**config.mk**
```make
export PLATFORM = ihp-sg13g2
export DESIGN_NAME = tt_um_alarm_vector_driver
export DESIGN_NICKNAME = d
export VERILOG_FILES = /design/src/rtl/tt_um_alarm_vector_driver.sv
export SDC_FILE = /design/constraint.sdc
export NUM_CORES = 1
export LEC_CHECK = 0
export ABC_AREA = 1
export BUFFER_PORTS_ARGS = -buffer_cell sg13g2_buf_4
export CORE_UTILIZATION = 43
export CTS_CLUSTER_DIAMETER = 30
export DETAILED_ROUTE_END_ITERATION = 8
export PLACE_DENSITY_LB_ADDON = 0.3
export SYNTH_ARGS = -nofsm -noshare
export SYNTH_HDL_FRONTEND = slang
export SYNTH_SLANG_ARGS = --single-unit
```
**constraint.sdc**
```tcl
create_clock -name clk -period 1.6 [get_ports clk]
set_input_delay 0.16 -clock clk [delete_from_list [all_inputs] [get_ports clk]]
set_output_delay 0.16 -clock clk [all_outputs]
set_load 0.1 [all_outputs]
```
**src/rtl/tt_um_alarm_vector_driver.sv**
```systemverilog
`default_nettype none
// ============================================================================
// Module   : tt_um_alarm_vector_driver
// Purpose  : Drives 6-bit vectors into an external alarm tile and tallies
//            how many assert its active-low indicator, plus their checksum.
// Revision : 1.0
// ============================================================================
module tt_um_alarm_vector_driver #(
    parameter int SETTLE = 4
) (
    input  logic       clk,
    input  logic       rst_n,
    input  logic       ena,
    input  logic [7:0] ui_in,
    output logic [7:0] uo_out,
    input  logic [7:0] uio_in,
    output logic [7:0] uio_out,
    output logic [7:0] uio_oe
);

    localparam logic [7:0] c_settle_last = 8'(SETTLE - 1);

    typedef enum logic [1:0] {
        S_IDLE  = 2'd0,
        S_DRIVE = 2'd1,
        S_DONE  = 2'd2
    } state_t;

    state_t      r_state, w_state_nxt;
    logic [5:0]  r_vec, w_vec_nxt;
    logic [7:0]  r_timer, w_timer_nxt;
    logic [6:0]  r_hit_count, w_hit_count_nxt;
    logic [7:0]  r_checksum, w_checksum_nxt;
    logic        r_done, w_done_nxt;
    logic        r_busy, w_busy_nxt;
    logic        r_mode, w_mode_nxt;
    logic        r_start_prev;
    logic        r_resp_meta, r_resp_q;
    logic        w_edge;

    // Only the start edge, mode/select, vector and response bit are consumed
    logic w_unused_inputs;
    assign w_unused_inputs = &{1'b0, ena, uio_in[7], uio_in[5:0]};

    assign w_edge = ui_in[0] & ~r_start_prev;

    always_ff @(posedge clk) begin
        if (!rst_n) begin
            r_state      <= S_IDLE;
            r_vec        <= 6'd0;
            r_timer      <= 8'd0;
            r_hit_count  <= 7'd0;
            r_checksum   <= 8'd0;
            r_done       <= 1'b0;
            r_busy       <= 1'b0;
            r_mode       <= 1'b0;
            r_start_prev <= 1'b0;
            r_resp_meta  <= 1'b1;
            r_resp_q     <= 1'b1;
        end else begin
            r_state      <= w_state_nxt;
            r_vec        <= w_vec_nxt;
            r_timer      <= w_timer_nxt;
            r_hit_count  <= w_hit_count_nxt;
            r_checksum   <= w_checksum_nxt;
            r_done       <= w_done_nxt;
            r_busy       <= w_busy_nxt;
            r_mode       <= w_mode_nxt;
            r_start_prev <= ui_in[0];
            r_resp_meta  <= uio_in[6];
            r_resp_q     <= r_resp_meta;
        end
    end

    always_comb begin
        w_state_nxt     = r_state;
        w_vec_nxt       = r_vec;
        w_timer_nxt     = r_timer;
        w_hit_count_nxt = r_hit_count;
        w_checksum_nxt  = r_checksum;
        w_done_nxt      = r_done;
        w_busy_nxt      = r_busy;
        w_mode_nxt      = r_mode;

        case (r_state)
            S_IDLE, S_DONE: begin
                if (w_edge) begin
                    w_state_nxt     = S_DRIVE;
                    w_mode_nxt      = ui_in[1];
                    w_vec_nxt       = ui_in[1] ? ui_in[7:2] : 6'd0;
                    w_timer_nxt     = 8'd0;
                    w_hit_count_nxt = 7'd0;
                    w_checksum_nxt  = 8'd0;
                    w_done_nxt      = 1'b0;
                    w_busy_nxt      = 1'b1;
                end
            end
            S_DRIVE: begin
                w_timer_nxt = r_timer + 8'd1;
                if (r_timer == c_settle_last) begin
                    // Indicator is active-low: a low synchronized response is a hit
                    if (!r_resp_q) begin
                        if (r_hit_count != 7'h7F) begin
                            w_hit_count_nxt = r_hit_count + 7'd1;
                        end
                        w_checksum_nxt = r_checksum + {2'b00, r_vec};
                    end
                    if (r_mode || (r_vec == 6'd63)) begin
                        w_state_nxt = S_DONE;
                        w_done_nxt  = 1'b1;
                        w_busy_nxt  = 1'b0;
                    end else begin
                        w_vec_nxt   = r_vec + 6'd1;
                        w_timer_nxt = 8'd0;
                    end
                end
            end
            default: begin
                w_state_nxt = S_IDLE;
            end
        endcase
    end

    assign uo_out  = ui_in[1] ? r_checksum : {r_done, r_hit_count};
    assign uio_out = {r_busy, 1'b0, (r_state == S_IDLE) ? 6'd0 : r_vec};
    assign uio_oe  = 8'hBF;

endmodule
`default_nettype wire

```
# Word level (Yosys, flattened, before mapping)
# Cells that the tools add are included.
# classes
n_addsub	4
n_eq_ne	11
n_mux	31
bitwise_logic	2
reduce_logical	11
# ops
operator	count
8-bit two-way mux	6
8-bit one-hot mux with 2 select lines	2
6-bit two-way mux	5
7-bit two-way mux	4
7-bit one-hot mux with 2 select lines	1
2-bit != test, second input constant	6
6-bit one-hot mux with 2 select lines	1
4-bit AND reduction	3
8-bit by 1-bit adder with 8-bit output, second input constant	1
8-bit by 6-bit adder with 8-bit output	1
8-bit by 2-bit equality test with 1-bit output, second input constant	1
7-bit by 1-bit adder with 7-bit output, second input constant	1
7-bit != test, second input constant	1
6-bit by 1-bit adder with 6-bit output, second input constant	1
6-bit equality test, second input constant	1
1-bit two-way mux	6
2-bit two-way mux	3
5-bit AND reduction	1
1-bit one-hot mux with 2 select lines	2
2-bit one-hot mux with 2 select lines	1
2-bit AND reduction	2
3-bit AND reduction	1
2-bit by 1-bit equality test with 1-bit output, second input constant	1
2-bit equality test, second input constant	1
other kinds (6)	6
# word_totals
register_bits	37
output_inout_bits	24

# Logic depth before layout (Yosys ltp)
# Gate-level depths: netlist of the first run.
# logic_depth
word_depth	5
mapped_depth	14
depth_no_buf	13

# Worst setup path after synthesis of the first run
# No wires, ideal clock.
# synth_timing
path_kind	input to output
from	input ui_in[1]
to	output uo_out[0]
arrival_time_ns	1.060
required_time_ns	1.440
slack_ns	0.380
cell_stages	2
n_path_buf	1
path_cell_list	buf_1 -> o21ai_1
# synth_via
elab_chain_cells	1
# synth_lines
element	line_no	source
from (decl)	14	input logic [7:0] ui_in,
8-bit two-way mux	124	assign uo_out = ui_in[1] ? r_checksum : {r_done, r_hit_count};
to (decl)	15	output logic [7:0] uo_out,
# Every way passes these cells.

# Final worst setup path of the first run
# layout_timing
from	register r_vec[1]
to	register r_vec[0]
# layout_via
elab_chain_cells	4
# layout_lines
element	line_no	source
from (decl)	30	logic [5:0] r_vec, w_vec_nxt;
from (signal assigned)	62	r_vec <= w_vec_nxt;
6-bit equality test	108	if (r_mode || (r_vec == 6'd63)) begin
1-bit logical OR	108	
2-bit != test (no source line)	n/a	
4-bit AND reduction (no source line)	n/a	
# Every way passes these cells.
# A chain may end at the register's enable or synchronous reset.

==> flow_metrics.env, run 1 <==
export IMPL_wl_per_cell_microns=19.61
export IMPL_fin_crit_sh=0.8803
export IMPL_syn2layout_area_growth_pct=19.93
export IMPL_tns_ns=0
export IMPL_cp_data_required_time_ns=1.70
export IMPL_post_route_min_period_ns=1.408
export IMPL_wl_metal4_microns=76
export IMPL_synthDistinctLibCells=32
export IMPL_cts_tree="built"
export IMPL_worstMarginPinSlew_ns=0.2680
export IMPL_cts_made_buffers=9
export IMPL_hp_class="in2reg"
export IMPL_die_area_sq_um=16950
export IMPL_startpoint_type="flip-flop"
export IMPL_clock_skew_final_ns=0.004825
export IMPL_drive_gt1_frac=0.1476
export IMPL_path_class="reg2reg"
export IMPL_chipHeight_microns=130.2
export IMPL_p_comb_frac=0.135
export IMPL_powerDensity_nw_per_um2=428.6
export IMPL_maxSlewHeadroom=0.8931
export IMPL_dr_pass1_iters=4
export IMPL_grt_ovfl_total=0
export IMPL_place_area_sq_um=4525
export IMPL_drv_fanout=0
export IMPL_fmax_ghz=0.7100
export IMPL_clk_pin_slew_ns=0.04
export IMPL_core_sq_um=8578
export IMPL_start_util=0.4541
export IMPL_fin_nets=377
export IMPL_critPathArrivalTime_ns=1.51
export IMPL_grt_max_degree=9
export IMPL_synth_seq_cells=37
export IMPL_finalSetupViolations=0
export IMPL_netlist_area_sq_um=3896
export IMPL_antenna_cells=0
export IMPL_nWellTaps=0
export IMPL_clock_root_buffer="buf_4"
export IMPL_die_w_microns=130.2
export IMPL_finalInstanceArea_sq_um=4672
export IMPL_vdd_drop_max_uv=2663
export IMPL_gp_congestion=0.4806
export IMPL_timing_final_ws_setup_ns=0.1915
export IMPL_place_worst_setup_slack_ns=0.2114
export IMPL_cts_buffer_depth=2
export IMPL_drv_slew=0
export IMPL_drt_iter0_markers=63
export IMPL_p_int_mw=1.569
export IMPL_wirelength_mm=7.040
export IMPL_avgSynthCellArea_sq_um=13.77
export IMPL_p_clk_frac=0.213
export IMPL_synth_cells=283
export IMPL_routed_via_count=1859
export IMPL_rrSetupSlack_ns=0.19
export IMPL_viasPerCell=5.178
export IMPL_synth_seq_area_share=0.4653
export IMPL_io_pins=43
export IMPL_htree_levels=3
export IMPL_cp_max_fo=8
export IMPL_cts_sinks=37
export IMPL_leakagePower_nw=256.4
export IMPL_final_hold_viol_count=0
export IMPL_rows=24
export IMPL_postCtsHoldBufs=0
export IMPL_grt_pass1_vias=1925
export IMPL_p_sw_frac=0.2161
export IMPL_grt_pass1_wl_mm=11.55
export IMPL_place_hpwl_mm=5.591
export IMPL_wl_metal3_mm=2.974
export IMPL_grt_util_all_layers=0.05996
export IMPL_fin_util=0.5446
export IMPL_rsz0062_at_grt="false"
export IMPL_cts_resized=0
export IMPL_drc_errors=0
export IMPL_cap_violations=0
export IMPL_clkLatencyLatePin_ns=0.22
export IMPL_yosysWarningCount=1
export IMPL_endpoint_kind="flip-flop"
export IMPL_drtAntennaViolNets=0
export IMPL_antenna_found_initial=0
export IMPL_wl_metal2_mm=3.989
export IMPL_power_switching_mw=0.4326
export IMPL_io_buffer_count=25
export IMPL_pwr_share_seq=0.652
export IMPL_post_cts_setup_buffer_count=0
export IMPL_status="finished, final reports clean"
power by group through the flow:
| stage | clock network [mW] | logic [mW] | registers, mW |
|---|---|---|---|
| floorplan | 0 | 0.213 | 1.31 |
| finish | 0.427 | 0.270 | 1.31 |
| global route | 0.488 | 0.295 | 1.31 |
| CTS | 0.446 | 0.268 | 1.31 |
| global placement | 0 | 0.264 | 1.32 |
| detailed placement | 0 | 0.267 | 1.32 |
state kept, by name (all words and copies together), names as in the netlist:
register and cells:
r_busy 1, r_checksum 8, r_done 1, r_hit_count 7, r_mode 1, r_resp_meta 1, r_resp_q 1, r_start_prev 1
r_state 2, r_timer 8, r_vec 6
cells in the mapped netlist (all sizes together):
library cell	number	area [sq um]
nand2	49	370.1
nor2b	3	30.84
a22oi	7	75.94
and2	1	9.072
nand4	3	32.66
nor3	10	97.98
o21ai	21	190.5
a221oi	2	29.03
tielo	1	7.258
a21o	2	25.40
nand3b	2	25.40
tiehi	1	7.258
mux2	2	36.29
nand2b	5	45.36
inv	42	244.9
nor4	3	43.55
nor2	34	257.6
xnor2	1	14.52
nand3	4	36.29
xor2	4	58.06
a21oi	34	319.3
buf	15	125.2
dfrbpq	37	1813
cells by family after synthesis:
group           share of synthesized area
buf+inv                           0.09502
flops                              0.4653
other cells                      0.003726
xor+xnor                          0.01863
simple gates                       0.2436
compound gates                     0.1644
mux                              0.009316
worst paths after layout:
| kind | startpoint | end | cells past startpoint |
|---|---|---|---|
| max | r_vec[1]$_SDFFE_PN0P_ | r_vec[0]$_SDFFE_PN0P_ | 14 |
| min | ui_in[0] | r_start_prev$_SDFF_PN0_ | 3 |
| max reg2reg | r_vec[1]$_SDFFE_PN0P_ | r_vec[0]$_SDFFE_PN0P_ | 14 |
| min reg2reg | r_resp_meta$_SDFF_PN1_ | r_resp_q$_SDFF_PN1_ | 1 |
layout by cell type (no fill, tap or decap), drive strengths merged, types with 5 or more instances in the layout:
cell type,count
inv,45
nand2b,5
o21ai,21
a22oi,7
nor2,34
dfrbpq,37
nand2,49
nor3,10
tiehi,44
buf,44
a21oi,34
final cells by class:
cell class                 count  area, sq um
clock buffer                   9        130.6
clock inverter                 3        16.33
fill                         523         3906
inverter                      42        244.9
multi-input combinational    187         1698
sequential                    37         1813
tie                           46        333.8
timing repair buffer          35        435.5
stage by stage:
step | instances | hold slack [ns] | power, mW
after floorplan | 327 | 0.2394 | 1.528
after global placement | 347 | 0.2540 | 1.584
after detailed placement | 347 | 0.2716 | 1.588
after CTS | 359 | 0.06789 | 2.020
after global routing | 359 | 0.06214 | 2.091
final | 359 | 0.08307 | 2.002
critical path: stages (launching register included):
cell and delay, ns:
dfrbpq_1 0.21, nand2_1 0.10, nor2_1 0.08, inv_1 0.07, nor2_1 0.08, nand2_1 0.08, inv_1 0.08, a21oi_2 0.07
inv_1 0.05, nand2_1 0.05, nand2_1 0.06, inv_2 0.05, buf_1 0.14, o21ai_1 0.12, a21oi_1 0.05
layer usage:
| metal | up-vias | track usage | part of all wire |
|---|---|---|---|
| Metal4 | 0 | 0 | 0.011 |
| Metal2 | 790 | 0.1548 | 0.57 |
| Metal3 | 24 | 0.09279 | 0.42 |
| Metal5 | - | 0 | 0 |
| Metal1 | 1045 | - | - |
Power figures use the tool's default switching activity.
==> run 2: changes to the inputs <==
==> constraint.sdc (replaced) <==
create_clock -name clk -period 1.5 [get_ports clk]
set_input_delay 0.15 -clock clk [delete_from_list [all_inputs] [get_ports clk]]
set_output_delay 0.15 -clock clk [all_outputs]
set_load 0.1 [all_outputs]
==> flow_metrics.env, run 2 (synthesized netlist as in run 1, its figures left out) <==
export IMPL_cp_data_required_time_ns=1.61
export IMPL_crit_path_end="r_vec[2]$_SDFFE_PN0P_"
export IMPL_dp_cells=349
export IMPL_grt_pass1_vias=1907
export IMPL_endpoint_kind="flip-flop"
export IMPL_crit_slowest_cell="dfrbpq_1"
export IMPL_clkLatencyLatePin_ns=0.23
export IMPL_grt_pass1_wl_mm=11.38
export IMPL_power_switching_mw=0.4570
export IMPL_tns_ns=0
export IMPL_grt_util_all_layers=0.05943
export IMPL_place_area_sq_um=4541
export IMPL_fin_crit_sh=0.9023
export IMPL_drc_errors=0
export IMPL_drt_iter0_markers=99
export IMPL_clock_skew_final_ns=0.005176
export IMPL_p_clk_frac=0.211
export IMPL_cts_made_buffers=9
export IMPL_maxSlewHeadroom=0.8915
export IMPL_gp_congestion=0.4795
export IMPL_rsz0062_at_grt="false"
export IMPL_drv_slew=0
export IMPL_postCtsHoldBufs=0
export IMPL_worstMarginPinSlew_ns=0.2722
export IMPL_cap_violations=0
export IMPL_use_metal2=0.1513
export IMPL_clock_root_buffer="buf_4"
export IMPL_rows=24
export IMPL_pwr_share_seq=0.653
export IMPL_p_int_mw=1.679
export IMPL_core_sq_um=8578
export IMPL_routed_via_count=1832
export IMPL_crit_chain="nand2_2 > nor2_1 > inv_1 > nor2_1 > nand2_1 > inv_1 > a21oi_2 > inv_1 > nand2_1 > nand2_1 > inv_2 > buf_2 > o21ai_1 > a21oi_1"
export IMPL_cp_max_fo=8
export IMPL_rr_endpoint="r_vec[2]$_SDFFE_PN0P_"
export IMPL_dr_pass1_iters=4
export IMPL_cts_tree="built"
export IMPL_fin_nets=381
export IMPL_critPathArrivalTime_ns=1.46
export IMPL_grt_max_degree=9
export IMPL_critPathMaxStageDelay_ns=0.23
export IMPL_fmax_ghz=0.7389
export IMPL_grt_ovfl_total=0
export IMPL_startpoint_type="flip-flop"
export IMPL_rr_worst_depth=14
export IMPL_grt_busiest_layer="Metal2"
export IMPL_wl_per_cell_microns=19.07
export IMPL_grtUsagemetal3=0.09362
export IMPL_powerDensity_nw_per_um2=453.5
export IMPL_wirelength_mm=6.921
export IMPL_chipHeight_microns=130.2
export IMPL_io_pins=43
export IMPL_status="finished, final reports clean"
export IMPL_die_w_microns=130.2
export IMPL_viasPerCell=5.047
export IMPL_hp_class="in2reg"
export IMPL_htree_levels=3
export IMPL_clk_pin_slew_ns=0.04
export IMPL_p_comb_frac=0.136
export IMPL_layout_common_cells="nand2_1 (44), tiehi (44), inv_1 (38)"
export IMPL_p_sw_frac=0.2139
export IMPL_post_route_min_period_ns=1.353
export IMPL_die_area_sq_um=16950
export IMPL_drive_gt1_frac=0.1570
export IMPL_syn2layout_area_growth_pct=20.91
export IMPL_antenna_found_initial=0
export IMPL_vdd_drop_max_uv=3260
export IMPL_path_class="reg2reg"
export IMPL_final_hold_viol_count=0
export IMPL_finalSetupViolations=0
export IMPL_rrSetupSlack_ns=0.15
export IMPL_io_buffer_count=25
export IMPL_leakagePower_nw=256.0
export IMPL_timing_rr_start="r_vec[1]$_SDFFE_PN0P_"
export IMPL_hp_start="ui_in[0]"
export IMPL_drtAntennaViolNets=0
export IMPL_start_util=0.4541
export IMPL_layout_cells_non_filler=363
export IMPL_cts_sinks=37
export IMPL_finalInstanceArea_sq_um=4710
export IMPL_place_hpwl_mm=5.580
export IMPL_nWellTaps=0
export IMPL_top_regs="r_checksum: 8 flops, r_timer: 8 flops, r_hit_count: 7 flops"
export IMPL_startpoint="r_vec[1]$_SDFFE_PN0P_"
export IMPL_cts_buffer_depth=2
export IMPL_antenna_cells=0
export IMPL_grt_use_metal4=0
export IMPL_drv_fanout=0
-- run 2: changes by cell type in the layout (fill, tap and decap cells not counted) --
cell,before,now
dfrbpq_1,37,36
buf_1,10,12
dfrbpq_2,0,1
buf_2,0,2
nand2_1,45,44
nand2_2,4,5
-- run 2: worst max-delay path: cells and delay by family (launching register included) --
kind | cells | cell delay, ns
AND/OR/NAND/NOR | 6 | 0.44
buffers and inverters | 5 | 0.35
flip-flops | 1 | 0.23
AO/OA/AOI/OAI | 3 | 0.22
-- run 2: power by group through the flow --
stage,Clock (mW),Combinational [mW],Sequential [mW]
after floorplan,0,0.228,1.40
after global placement,0,0.283,1.41
after detailed placement,0,0.286,1.41
after CTS,0.468,0.287,1.39
after global routing,0.511,0.319,1.40
final,0.450,0.291,1.40
-- run 2: stage by stage --
step	hold slack [ns]	setup WS [ns]	total power, mW	util
final	0.07103	0.1466	2.136	0.5491
after global routing	0.04602	0.007499	2.227	0.5491
after CTS	0.05481	0.1015	2.148	0.5465
after detailed placement	0.2608	0.1190	1.695	0.5294
after floorplan	0.2294	0.3002	1.630	-
after global placement	0.2641	0.1352	1.692	0.5294
-- run 2: cell type report --
class                   instances  area [sq um]
clock buffers                   9         130.6
clock inverters                 3         16.33
fillers                       521          3868
inverters                      42         244.9
multi-input cells             187          1702
flip-flops and latches         37          1814
tie cells                      46         333.8
repair buffers                 39         468.1
-- run 2: what timing repair did --
| item | in CTS | in global routing |
|---|---|---|
| setup buffers | 0 | 2 |
| resized for setup | 0 | 3 |
| setup endpoints to repair | 0 | 7 |
-- run 2: worst min path at each step --
stage                                         end  slack [ns]  depth (start not counted)
after floorplan           r_start_prev$_SDFF_PN0_        0.23                          2
after global placement        r_resp_q$_SDFF_PN1_        0.26                          1
after detailed placement      r_resp_q$_SDFF_PN1_        0.26                          1
after CTS                 r_start_prev$_SDFF_PN0_        0.05                          3
after global routing      r_start_prev$_SDFF_PN0_        0.05                          3
final                     r_start_prev$_SDFF_PN0_        0.07                          3
-- run 2: per-layer routing --
layer | wire length [microns] | up-vias
Metal5 | 0 | -
Metal4 | 79 | 0
Metal3 | 2873 | 19
Metal2 | 3969 | 755
Metal1 | - | 1058
==> run 3: changes to the inputs <==
--- a/config.mk
+++ b/config.mk
@@ -7,10 +7,12 @@
 export LEC_CHECK = 0
 export ABC_AREA = 1
 export BUFFER_PORTS_ARGS = -buffer_cell sg13g2_buf_4
+export CORE_MARGIN = 24
 export CORE_UTILIZATION = 43
 export CTS_CLUSTER_DIAMETER = 30
 export DETAILED_ROUTE_END_ITERATION = 8
 export PLACE_DENSITY_LB_ADDON = 0.3
+export REMOVE_ABC_BUFFERS = 1
 export SYNTH_ARGS = -nofsm -noshare
 export SYNTH_HDL_FRONTEND = slang
 export SYNTH_SLANG_ARGS = --single-unit
==> flow_metrics.env, run 3 (synthesized netlist as in run 1, its figures left out) <==
export IMPL_status="finished, final reports clean"
export IMPL_top_regs="r_checksum: 8 flops, r_timer: 8 flops, r_hit_count: 7 flops"
export IMPL_num_fill_cells=527
export IMPL_nWellTaps=0
export IMPL_rsz0062_at_grt="true"
export IMPL_cts_buffer_depth=2
export IMPL_timing_final_ws_setup_ns=0.1388
export IMPL_drt_iter0_markers=108
export IMPL_worstMarginPinSlew_ns=0.3128
export IMPL_syn2layout_area_growth_pct=20.68
export IMPL_chipHeight_microns=143.2
export IMPL_critPathArrivalTime_ns=1.47
export IMPL_total_power_mw=2.141
export IMPL_die_area_sq_um=20500
export IMPL_critPathMaxStageDelay_ns=0.23
export IMPL_drive_gt1_frac=0.1547
export IMPL_cts_sinks=37
export IMPL_pwr_share_seq=0.651
export IMPL_grt_pass1_vias=1900
export IMPL_start_util=0.4518
export IMPL_timing_rr_start="r_vec[1]$_SDFFE_PN0P_"
export IMPL_maxSlewHeadroom=0.8753
export IMPL_post_route_min_period_ns=1.361
export IMPL_wl_metal4_microns=171
export IMPL_finalSetupViolations=0
export IMPL_hp_class="in2reg"
export IMPL_cts_tree="built"
export IMPL_clock_root_buffer="buf_4"
export IMPL_postCtsHoldBufs=0
export IMPL_finalInstanceArea_sq_um=4701
export IMPL_multiInputGateArea_sq_um=1702
export IMPL_antenna_cells=0
export IMPL_grt_ovfl_total=0
export IMPL_grt_util_all_layers=0.05251
export IMPL_crit_chain="nand2_2 > nor2_1 > inv_1 > nor2_1 > nand2_1 > inv_1 > a21oi_2 > inv_1 > nand2_1 > nand2_1 > inv_2 > buf_2 > o21ai_1 > a21oi_1"
export IMPL_wl_per_cell_microns=20.00
export IMPL_cp_data_required_time_ns=1.61
export IMPL_viasPerCell=5.301
export IMPL_fin_crit_sh=0.9075
export IMPL_drv_slew=0
export IMPL_p_comb_frac=0.138
export IMPL_fin_util=0.5452
export IMPL_io_pins=43
export IMPL_grt_max_degree=9
export IMPL_p_clk_frac=0.211
export IMPL_clkLatencyLatePin_ns=0.23
export IMPL_wirelength_mm=7.239
export IMPL_rr_endpoint="r_vec[1]$_SDFFE_PN0P_"
export IMPL_core_sq_um=8622
export IMPL_io_buffer_count=25
export IMPL_die_w_microns=143.2
export IMPL_clock_skew_final_ns=0.005658
export IMPL_place_worst_setup_slack_ns=0.1308
export IMPL_cts_made_buffers=9
export IMPL_seqCellArea_sq_um=1813
export IMPL_dr_pass1_iters=4
export IMPL_place_hpwl_mm=5.803
export IMPL_grt_pass1_wl_mm=11.72
export IMPL_cap_violations=0
export IMPL_antenna_found_initial=0
export IMPL_p_sw_frac=0.2161
export IMPL_drv_fanout=0
export IMPL_drtAntennaViolNets=0
export IMPL_fin_nets=380
export IMPL_clk_pin_slew_ns=0.04
export IMPL_hp_start="ui_in[0]"
export IMPL_layout_common_cells="nand2_1 (44), tiehi (44), inv_1 (37), dfrbpq_1 (37), buf_4 (34)"
export IMPL_htree_levels=3
export IMPL_min_to="r_start_prev$_SDFF_PN0_"
export IMPL_vdd_drop_max_uv=4342
export IMPL_crit_slowest_cell="dfrbpq_1"
export IMPL_leakagePower_nw=258.9
export IMPL_endpoint_kind="flip-flop"
export IMPL_rows=24
export IMPL_gp_congestion=0.4736
export IMPL_wl_metal3_mm=3.001
export IMPL_p_int_mw=1.678
export IMPL_rrSetupSlack_ns=0.14
export IMPL_final_hold_viol_count=0
export IMPL_path_class="reg2reg"
export IMPL_startpoint_type="flip-flop"
export IMPL_powerDensity_nw_per_um2=455.4
export IMPL_cp_max_fo=8
export IMPL_place_area_sq_um=4527
export IMPL_rr_worst_depth=14
export IMPL_fmax_ghz=0.7346
export IMPL_routed_via_count=1919
export IMPL_hold_depth=3
export IMPL_drc_errors=0
export IMPL_wl_metal2_mm=4.066
export IMPL_power_switching_mw=0.4627
[run 3: through the flow]
stage          setup TNS (ns)  hold WS [ns]  std cells
2_1_floorplan               0        0.2233        312
3_3_place_gp                0        0.2566        347
3_5_place_dp                0        0.2599        347
4_1_cts                     0       0.05517        359
5_1_grt             -0.003974       0.04809        362
6_report                    0       0.07003        362
[run 3: worst max-delay path by stage]
| stage | cells past startpoint | end | from |
|---|---|---|---|
| after global placement | 10 | r_checksum[5]$_SDFFE_PN0P_ | r_state[0]$_SDFFE_PN0P_ |
| after detailed placement | 14 | r_vec[1]$_SDFFE_PN0P_ | r_vec[1]$_SDFFE_PN0P_ |
| after global routing | 13 | r_checksum[7]$_SDFFE_PN0P_ | r_vec[1]$_SDFFE_PN0P_ |
| after CTS | 14 | r_vec[3]$_SDFFE_PN0P_ | r_vec[1]$_SDFFE_PN0P_ |
| final | 14 | r_vec[1]$_SDFFE_PN0P_ | r_vec[1]$_SDFFE_PN0P_ |
| after floorplan | 11 | r_hit_count[4]$_SDFFE_PN0P_ | r_state[0]$_SDFFE_PN0P_ |
[run 3: final cells by class]
class,instances,area share
flip-flops and latches,37,0.3856
repair buffers,38,0.09765
tie cells,46,0.07102
clock inverters,3,0.003474
inverters,42,0.05249
multi-input cells,187,0.3620
clock buffers,9,0.02779
[run 3: routing by layer]
metal | part of all wire | global-route usage | vias to the layer above
Metal1 | - | - | 1051
Metal2 | 0.56 | 0.1377 | 840
Metal3 | 0.41 | 0.07917 | 28
Metal4 | 0.024 | 0 | 0
Metal5 | 0 | 0 | -
[run 3: critical path, delay by kind of cell (launching register included)]
| kind | cells | cell delay [ns] |
|---|---|---|
| and+or+nand+nor | 6 | 0.44 |
| buffers and inverters | 5 | 0.35 |
| DFF | 1 | 0.23 |
| AOI/OAI and AO/OA | 3 | 0.23 |
[run 3: what timing repair did]
action | in CTS | in global routing
endpoints found under the setup margin | 0 | 8
setup buffers | 0 | 3
gates resized for setup | 0 | 2
[run 3: power groups by stage]
stage | registers [mW] | clock network (mW) | logic (mW)
3_3_place_gp | 1.41 | 0 | 0.285
2_1_floorplan | 1.41 | 0 | 0.201
4_1_cts | 1.39 | 0.470 | 0.291
5_1_grt | 1.40 | 0.518 | 0.324
3_5_place_dp | 1.41 | 0 | 0.290
6_report | 1.39 | 0.452 | 0.294
